[src/rtl/serial_divider.sv]
`timescale 1ns/1ps
// serial_divider: unsigned restoring shift-subtract divider, one quotient bit
// per clock, MSB first, with a start/busy/done handshake.
// Optional feature macro: SERIAL_DIVIDER_DBZ_EN adds the dbz port and a
// one-cycle divide-by-zero short cut (q = all ones, r = a, RUN skipped).
module serial_divider #(
    parameter int WIDTH = 4
) (
    input  logic                     clk,
    input  logic                     reset,
    input  logic                     start,
    input  logic [WIDTH-1:0]         a,
    input  logic [WIDTH-1:0]         b,
    output logic [WIDTH-1:0]         q,
    output logic [WIDTH-1:0]         r,
    output logic                     busy,
    output logic                     done,
`ifdef SERIAL_DIVIDER_DBZ_EN
    output logic                     dbz,
`endif
    output logic [$clog2(WIDTH):0]   i
);

    localparam int CNT_W = $clog2(WIDTH) + 1;

    typedef enum logic [1:0] {
        IDLE = 2'd0,
        RUN  = 2'd1,
        DONE = 2'd2
    } state_t;

    state_t             state_reg,    state_next;
    logic [WIDTH-1:0]   dividend_reg, dividend_next;
    logic [WIDTH-1:0]   divisor_reg,  divisor_next;
    // The partial remainder is always below the divisor after a restoring
    // step, so WIDTH bits hold it; only the trial value needs the extra bit.
    logic [WIDTH-1:0]   rem_reg,      rem_next;
    logic [WIDTH-1:0]   qs_reg,       qs_next;
    logic [WIDTH-1:0]   q_reg,        q_next;
    logic [WIDTH-1:0]   r_reg,        r_next;
    logic [CNT_W-1:0]   i_reg,        i_next;
    logic               dbz_reg,      dbz_next;

    logic [WIDTH:0]     trial;
    logic               q_bit;

    // State and datapath registers; reset abandons any operation in flight.
    always_ff @(posedge clk or posedge reset) begin
        if (reset) begin
            state_reg    <= IDLE;
            dividend_reg <= '0;
            divisor_reg  <= '0;
            rem_reg      <= '0;
            qs_reg       <= '0;
            q_reg        <= '0;
            r_reg        <= '0;
            i_reg        <= '0;
            dbz_reg      <= 1'b0;
        end else begin
            state_reg    <= state_next;
            dividend_reg <= dividend_next;
            divisor_reg  <= divisor_next;
            rem_reg      <= rem_next;
            qs_reg       <= qs_next;
            q_reg        <= q_next;
            r_reg        <= r_next;
            i_reg        <= i_next;
            dbz_reg      <= dbz_next;
        end
    end

    // Next-state and datapath logic: accept in IDLE, one restoring step per RUN cycle.
    always_comb begin
        state_next    = state_reg;
        dividend_next = dividend_reg;
        divisor_next  = divisor_reg;
        rem_next      = rem_reg;
        qs_next       = qs_reg;
        q_next        = q_reg;
        r_next        = r_reg;
        i_next        = i_reg;
        dbz_next      = dbz_reg;
        trial         = '0;
        q_bit         = 1'b0;

        case (state_reg)
            IDLE: begin
                if (start) begin
                    dividend_next = a;
                    divisor_next  = b;
                    rem_next      = '0;
                    qs_next       = '0;
                    i_next        = '0;
                    dbz_next      = 1'b0;
                    state_next    = RUN;
`ifdef SERIAL_DIVIDER_DBZ_EN
                    if (b == '0) begin
                        q_next     = '1;
                        r_next     = a;
                        dbz_next   = 1'b1;
                        state_next = DONE;
                    end
`endif
                end
            end
            RUN: begin
                trial         = {rem_reg, dividend_reg[WIDTH-1]};
                dividend_next = dividend_reg << 1;
                if (trial >= {1'b0, divisor_reg}) begin
                    rem_next = WIDTH'(trial - {1'b0, divisor_reg});
                    q_bit    = 1'b1;
                end else begin
                    rem_next = trial[WIDTH-1:0];
                end
                qs_next = {qs_reg[WIDTH-2:0], q_bit};
                if (i_reg == CNT_W'(WIDTH - 1)) begin
                    q_next     = qs_next;
                    r_next     = rem_next;
                    i_next     = '0;
                    state_next = DONE;
                end else begin
                    i_next = i_reg + CNT_W'(1);
                end
            end
            DONE: begin
                state_next = IDLE;
            end
            default: begin
                state_next = IDLE;
            end
        endcase
    end

    assign q    = q_reg;
    assign r    = r_reg;
    assign i    = i_reg;
    assign busy = (state_reg == RUN);
    assign done = (state_reg == DONE);
`ifdef SERIAL_DIVIDER_DBZ_EN
    assign dbz  = dbz_reg;
`else
    // Without the divide-by-zero short cut the flag register never leaves 0.
    logic unused_dbz;
    assign unused_dbz = dbz_reg;
`endif

endmodule
[config.mk]
export PLATFORM = asap7
export DESIGN_NAME = serial_divider
export DESIGN_NICKNAME = d
export VERILOG_FILES = /design/src/rtl/serial_divider.sv
export SDC_FILE = /design/constraint.sdc
export NUM_CORES = 1
export LEC_CHECK = 0
export ABC_AREA = 1
export BUFFER_PORTS_ARGS = -buffer_cell BUFx2_ASAP7_75t_R
export CORE_ASPECT_RATIO = 1.1
export CORE_MARGIN = 1
export CORE_UTILIZATION = 35
export CORNER = TC
export DETAILED_ROUTE_END_ITERATION = 7
export HOLD_SLACK_MARGIN = 12.0
export PLACE_DENSITY_LB_ADDON = 0.3
export SYNTH_ARGS = -nofsm -noshare
export SYNTH_HDL_FRONTEND = slang
export SYNTH_SLANG_ARGS = --single-unit
[constraint.sdc]
# times in ps, capacitances in fF
create_clock -name clk -period 518 [get_ports clk]
set_clock_uncertainty 20 [all_clocks]
set_input_delay 0 -clock clk [delete_from_list [all_inputs] [get_ports clk]]
set_output_delay 0 -clock clk [all_outputs]
set_load 1 [all_outputs]
==> results.md, run 1 <==
- Area growth from synthesis to layout: 32.86%
- Status: finished, final reports clean
- First-pass GRT wire length: 669 microns
- Number of CTS-inserted buffers: 3
- Setup TNS: 0 ps
- Slew headroom: 25.79%
- Pwr dens: 14420 nW/um^2
- Reg-to-reg endpoint: dividend_reg[3]
- Reg2reg setup slack: 167 ps
- Row cnt: 30
- Grt ovf: 0
- Pre-antenna DRT Iters: 3
- Final count of negative-setup-slack endpoints: 0
- # port buffers: 23
- Kind of end point of the critical path: register
- Synth top area cells: DFFASRHQNx1 47%, NOR2x1 9.4%, AO21x1 6.2%
- Ant diodes: 0
- Vias in the first global route: around 1600
- DRT iter0 DRCs: 24
- # fillers: 350
- Main synth FF type: DFFASRHQNx1
- Routed wire per std cell: 1.261 microns
- H-tree levels: 1
- Clock sink count: 28
- Required @ worst endpoint: 554 ps
- Slowest-stage cell, CP: DFFASRHQNx1
- Post-CTS Resized: 0
- Min cycle time layout: 351.4 ps
- Post-CTS setup buffers: 0
- Clock Latency Late Sink: roughly 53 ps
- Post-synth ARST share: 100.0%
- CP Cell Sequence: INVx2 > AO21x1 > INVx1 > OA211x2 > BUFx2 > AO21x1 > BUFx2
- Sequential area share after synthesis: 47.36%
- Share of layout cells above drive strength 1: 36.40%
- Final period util: 67.85%
- Die area: between 100 and 150 sq um
- Largest net degree at the start of global routing: 29
- Max clock buf depth: 2
- Unrepaired setup endpoints after global routing: no
- Netlist cell types: 25
- Maximum vdd drop: 3.701 mV
- F_max: 2845 MHz
- Slew Limit Fails: 0
- Flops & latches, synth: 28
- Fin. Hold Viols: 0
- Routed Antenna Nets: 0
- Crit path capture: dividend_reg[3]
- Post-Layout Cell Count: 310
- Placed Cells: 264
- Initial core utilization: between 30 and 40%
- Mean post-synth cell area: about 0.14 sq um
- Yosys warning count: 1
- Die width: 9.629 microns
- Post-synth top area share: 47.36%
- Post-Syn Area: 22.41 sq um
- Chip Height: 10.39 microns
- # DRC: 0
- Worst Reg2Reg Path Length in Cells: 7
- # IOs: 24
- CP Max Fanout: 14
- Largest area contributor in the netlist: DFFASRHQNx1
- Cells after Synth: 160
- Crit start category: register
- Register clock-pin slew on the reported worst setup and hold paths: 48 ps
- Max_cap viols: 0
- Worst hold path type: in2reg
- Worst setup startpoint: state_reg[1]
- Total number of vias: 1548
- Crit path DAT: slightly below 400 ps
- Hpwl dp: 280 microns
- CP peak stage delay: ~90 ps
- Leak pwr: 0.01775 uW
- GPL Wtd Cong: 0.5028
- Avg Vias per Cell: 4.994
- Worst R2R Start: state_reg[1]
- Slew @ Worst Pin: around 240 ps
- CTS tree: built
- Post-Route WL: 391 microns
- Hold-fix buffers, CTS: 42
- Most frequent cells after synthesis: 28 x DFFASRHQNx1, 27 x INVx1, 24 x NOR2x1, 16 x AO21x1, 11 x NAND2x1
- Top-count cell post-synth: DFFASRHQNx1
- GRT Util Overall: around 5.2%
- Root Driver: BUFx2
- WS Path Type: reg2reg
- Layout Nets: 263
- Core ar.: between 60 and 70 sq um
## power by group
group          switching (uW)  leakage, uW  internal (uW)
logic                     145       0.0127            124
registers                27.2      0.00479            106
clock network            19.8     0.000281           6.91
total                     192       0.0178            238
## worst min path at each step
| stage | startpoint | endpoint | slack (ps) | cells after the start |
|---|---|---|---|---|
| after global placement | b[0] | divisor_reg[0] | 5 | 2 |
| after global routing | start | state_reg[0] | 14 | 5 |
| after CTS | start | state_reg[0] | 13 | 5 |
| after detailed placement | b[0] | divisor_reg[0] | 5 | 2 |
| final | start | state_reg[0] | 13 | 5 |
| after floorplan | a[1] | dividend_reg[1] | -13 | 2 |
## logic make-up after synthesis
group | Yosys count | synth area share, %
xor+xnor | 4 | 2.863
other cells | 1 | 0.1952
buf+inv | 38 | 9.369
flops | 28 | 47.36
fa+ha+maj | 1 | 0.9109
compound gates | 40 | 19.00
simple gates | 48 | 20.30
## through the flow
| stage | setup slack, ps | hold WS, ps | util, % | power, uW | area [sq um] |
|---|---|---|---|---|---|
| floorplan | 247.9 | -13.50 | - | 360.7 | 23.59 |
| global placement | 195.5 | 4.553 | 43.14 | 386.3 | 26.42 |
| detailed placement | 192.6 | 4.789 | 43.14 | 388.3 | 26.42 |
| CTS | 166.1 | 13.22 | 48.62 | 433.5 | 29.77 |
| global route | 154.8 | 13.90 | 48.62 | 451.5 | 29.77 |
| finish | 166.6 | 12.95 | 48.62 | 429.4 | 29.77 |
## cell type report
type	count	area (sq um)	area share, %
flip-flops and latches	28	10.61	35.65
multi-input cells	93	9.652	32.42
repair buffers	65	4.739	15.92
well taps	60	1.750	5.877
inverters	32	1.502	5.044
tie cells	28	1.225	4.114
clock buffers	3	0.2187	0.7346
clock inverters	1	0.07290	0.2449
## placed cells by master, fill, tap and decap left out, types with 3 or more instances in the layout
cell type    synthesis  routed
AND2x2               4       4
AND3x1               3       3
AO21x1              16      16
AOI21x1              5       5
BUFx2                3      68
DFFASRHQNx1         28      28
INVx1               27      27
INVx2                4       4
NAND2x1             11      11
NOR2x1              24      24
NOR2x2               4       4
OAI21x1             10      10
TIEHIx1              1      28
XOR2x2               3       3
## layer usage
metal	part of all wire [%]	track usage, %	vias to the layer above	wire length (microns)
M6	0	0	0	0
M7	0	0	-	0
M2	41	11.82	833	162
M3	49	10.52	61	190
M5	2.6	1.585	0	10
M1	-	-	642	-
M4	6.9	1.595	12	27
## critical path, delay by kind of cell (launching register included)
family | cells | cell delay, ps
buf+inv | 4 | 105
flops | 1 | 90
compound gates | 3 | 137
Power figures use the tool's default switching activity.
==> run 2, diff against run 1 <==
--- a/config.mk
+++ b/config.mk
@@ -5,7 +5,7 @@
 export SDC_FILE = /design/constraint.sdc
 export NUM_CORES = 1
 export LEC_CHECK = 0
-export ABC_AREA = 1
+export ABC_AREA = 0
 export BUFFER_PORTS_ARGS = -buffer_cell BUFx2_ASAP7_75t_R
 export CORE_ASPECT_RATIO = 1.1
 export CORE_MARGIN = 1
==> constraint.sdc (replaced) <==
# times in ps, capacitances in fF
create_clock -name clk -period 317 [get_ports clk]
set_clock_uncertainty 20 [all_clocks]
set_input_delay 0 -clock clk [delete_from_list [all_inputs] [get_ports clk]]
set_output_delay 0 -clock clk [all_outputs]
set_load 1 [all_outputs]
==> run 2 against run 1 <==
Sequential share of layout area is 0.21 points lower. Cell count decreased by 0.97%. Power rose by 52%. Combinational power rose by 48%. Utilization increased by 1.4 points. Sequential power up 54%. Area after synthesis shrank 4.2%. First-iteration DRC count grew to 2.7 times the previous value.
==> results.md, run 2 <==
- Status: finished, final reports clean (unchanged)
- Leak pwr: 0.01906 uW (was 0.01775 uW)
- Maximum vdd drop: 4.430 mV (was 3.701 mV)
- # IOs: 24 (unchanged)
- Flops & latches, synth: 28 (unchanged)
- Kind of end point of the critical path: register (unchanged)
- Reg2reg setup slack: 12 ps (was 167 ps)
- Largest area contributor in the netlist: DFFASRHQNx1 (unchanged)
- Die area: 96.68 sq um (was 100.1 sq um)
- Setup TNS: 0 ps (unchanged)
- Post-synth ARST share: 100.0% (unchanged)
- CP peak stage delay: 97 ps (was 90 ps)
- Multi-input gate area: 9.156 sq um (was 9.652 sq um)
- Worst path depth: 8 (was 7)
- Post-synth top area share: 49.46% (was 47.36%)
- Placed Cells: 258 (was 264)
- Ant diodes: 0 (unchanged)
- F_max: 3283 MHz (was 2845 MHz)
- GRT Util Overall: 5.368% (was 5.223%)
- Worst R2R Start: state_reg[1] (unchanged)
- Crit path DAT: 328 ps (was 387 ps)
- Final count of negative-setup-slack endpoints: 0 (unchanged)
- Clock sink count: 28 (unchanged)
- Layout Nets: 260 (was 263)
- Post-Syn Area: 21.46 sq um (was 22.41 sq um)
- Slew @ Worst Pin: 235.9 ps (was 237.5 ps)
- Mean post-synth cell area: 0.1470 sq um (was 0.1401 sq um)
- Post-CTS setup buffers: 0 (unchanged)
- CP Max Fanout: 8 (was 14)
- Final period util: 96.09% (was 67.85%)
- DRT iter0 DRCs: 65 (was 24)
- PnR worst setup slack: 12.41 ps (was 166.6 ps)
- Commonest non-fill, non-tap cell in the layout: BUFx2 (unchanged)
- Hpwl dp: 273.9 microns (was 280 microns)
- Post-Layout Cell Count: 307 (was 310)
- Register clock-pin slew on the reported worst setup and hold paths: 47 ps (was 48 ps)
- Avg Vias per Cell: 5.264 (was 4.994)
- Slew headroom: 26.27% (was 25.79%)
- # DRC: 0 (unchanged)
- Vias in the first global route: 1569 (was 1553)
- Share of layout cells above drive strength 1: 46.96% (was 36.40%)
- Crit start category: register (unchanged)
- Worst Reg2Reg Path Length in Cells: 8 (was 7)
- Flip-flop and latch area: 10.61 sq um (unchanged)
- Crit path capture: dividend_reg[2] (was dividend_reg[3])
- CP Cell Sequence: NAND2x1 > BUFx3 > NAND2x1 > BUFx2 > OA211x2 > BUFx2 > AOI21x1 > BUFx2 (was INVx2 > AO21x1 > INVx1 > OA211x2 > BUFx2 > AO21x1 > BUFx2)
- Routed Antenna Nets: 0 (unchanged)
- Cells after Synth: 146 (was 160)
- Number of CTS-inserted buffers: 3 (unchanged)
- Largest net degree at the start of global routing: 29 (unchanged)
- Max_cap viols: 0 (unchanged)
- Worst hold path type: in2async (was in2reg)
- Reg-to-reg endpoint: dividend_reg[2] (was dividend_reg[3])
- Row cnt: 30 (unchanged)
- Synth top area cells: DFFASRHQNx1 49%, NAND2x1 6.5%, OA21x2 6.2% (was DFFASRHQNx1 47%, NOR2x1 9.4%, AO21x1 6.2%)
- Die width: 9.466 microns (was 9.629 microns)
- H-tree levels: 1 (unchanged)
- M3 routed WL: 196 microns (was 190 microns)
- CP bufs+invs: 4 (unchanged)
- Required @ worst endpoint: 340 ps (was 554 ps)
- Clock Latency Late Sink: 52 ps (was 53 ps)
- Initial core utilization: 35.82% (was 36.59%)
- Commonest non-fill, non-tap cells in the layout: 71 x BUFx2, 28 x DFFASRHQNx1, 28 x TIEHIx1, 23 x INVx1, 16 x NAND2x1 (was 68 x BUFx2, 28 x DFFASRHQNx1, 28 x TIEHIx1, 27 x INVx1, 24 x NOR2x1)
- # port buffers: 23 (unchanged)
- Routed wl M4: 28 microns (was 27 microns)
- WS Path Type: reg2reg (unchanged)
- Grt ovf: 0 (unchanged)
- Power consumption: 654.8 uW (was 429.4 uW)
- Main synth FF type: DFFASRHQNx1 (unchanged)
- Yosys warning count: 1 (unchanged)
- Post-Route WL: 390 microns (was 391 microns)
- Fin. Hold Viols: 0 (unchanged)
- Worst setup startpoint: state_reg[1] (unchanged)
- Sequential area share after synthesis: 49.46% (was 47.36%)
- Chip Height: 10.21 microns (was 10.39 microns)
- Max clock buf depth: 2 (unchanged)
- Routed wire per std cell: 1.270 microns (was 1.261 microns)
- # fillers: 355 (was 350)
- Min cycle time layout: 304.6 ps (was 351.4 ps)
- Root Driver: BUFx2 (unchanged)
- Slew Limit Fails: 0 (unchanged)
- Top-count cell post-synth: DFFASRHQNx1 (unchanged)
- GPL Wtd Cong: 0.5035 (was 0.5028)
- Largest delay share family, worst path: flip-flops (was compound AO/OA/AOI/OAI gates)
- Worst path most repeated cell: BUFx2
- Core ar.: 59.92 sq um (was 61.24 sq um)
- Pre-antenna DRT Iters: 3 (unchanged)
- Most frequent cells after synthesis: 28 x DFFASRHQNx1, 24 x INVx1, 16 x NAND2x1, 13 x OA21x2 (was 28 x DFFASRHQNx1, 27 x INVx1, 24 x NOR2x1, 16 x AO21x1, 11 x NAND2x1)
- Total number of vias: 1616 (was 1548)
- Slowest-stage cell, CP: DFFASRHQNx1 (unchanged)
- CTS tree: built (unchanged)
- Pwr dens: 21860 nW/um^2 (was 14420 nW/um^2)
- Uppermost routed layer: M5 (unchanged)
- Unrepaired setup endpoints after global routing: no (unchanged)
- First-pass GRT wire length: 678 microns (was 669 microns)
- Routed M2 length: 154 microns (was 162 microns)
- Area growth from synthesis to layout: 39.54% (was 32.86%)
- Netlist cell types: 29 (was 25)
- Worst slack, placed: 26.10 ps (was 192.6 ps)
-- run 2: routing by layer --
metal  vias to the layer above  GRT usage, %
M1                         653             -
M2                         892         11.55
M3                          59         11.20
M4                          12         1.754
M5                           0         1.587
M6                           0             0
M7                           -             0
-- run 2: worst min-delay path by stage --
stage,from,endpoint,slack (ps),depth (start not counted)
3_5_place_dp,a[0],dividend_reg[0],3,3
4_1_cts,a[0],dividend_reg[0],15,8
6_report,reset,rem_reg[3],15,4
3_3_place_gp,a[0],dividend_reg[0],3,3
2_1_floorplan,a[0],dividend_reg[0],-16,2
5_1_grt,a[0],dividend_reg[0],16,8
-- run 2: power by group --
| part | switching (uW) | internal (uW) | leakage [uW] |
|---|---|---|---|
| Clock | 30.9 | 20.4 | 0.000443 |
| Combinational | 184 | 214 | 0.0139 |
| Sequential | 40.0 | 166 | 0.00476 |
| Total | 255 | 400 | 0.0191 |
-- run 2: tightest hold or removal path, cell delays in order --
cell and delay, ps:
BUFx2 15, BUFx2 17, BUFx2 17, INVx1 89
-- run 2: layout make-up --
cell class	instances	share of cell area [%]
clock buffer	4	1.315
inverter	27	4.138
multi-input combinational	85	30.57
sequential	28	35.44
tap	60	5.842
tie	28	4.090
timing repair buffer	75	18.60
-- run 2: cell families (layout without fill, tap and decap cells) --
| kind of cell | count (synthesis) | in the layout | synth area share (%) |
|---|---|---|---|
| AO/OA/AOI/OAI | 45 | 45 | 23.78 |
| XOR/XNOR | 4 | 4 | 3.125 |
| adder cells (fa/ha/maj) | 1 | 1 | 0.9511 |
| buffers and inverters | 32 | 106 | 7.677 |
| flip-flops | 28 | 28 | 49.46 |
| other | 1 | 28 | 0.2038 |
| AND/OR/NAND/NOR | 35 | 35 | 14.81 |
-- run 2: metrics by stage --
step,util (%),cell area (sq um),hold slack (ps)
after floorplan,-,22.64,-15.72
after global placement,43.82,26.26,2.610
after detailed placement,43.82,26.26,2.694
after CTS,49.95,29.93,15.11
after global routing,49.98,29.95,16.44
final,49.98,29.95,14.71
-- run 2: timing repair --
item	in CTS	in global routing
hold buffers	45	0
endpoints found under the hold margin	47	0
gates resized for setup	0	1
setup endpoints to repair	0	2
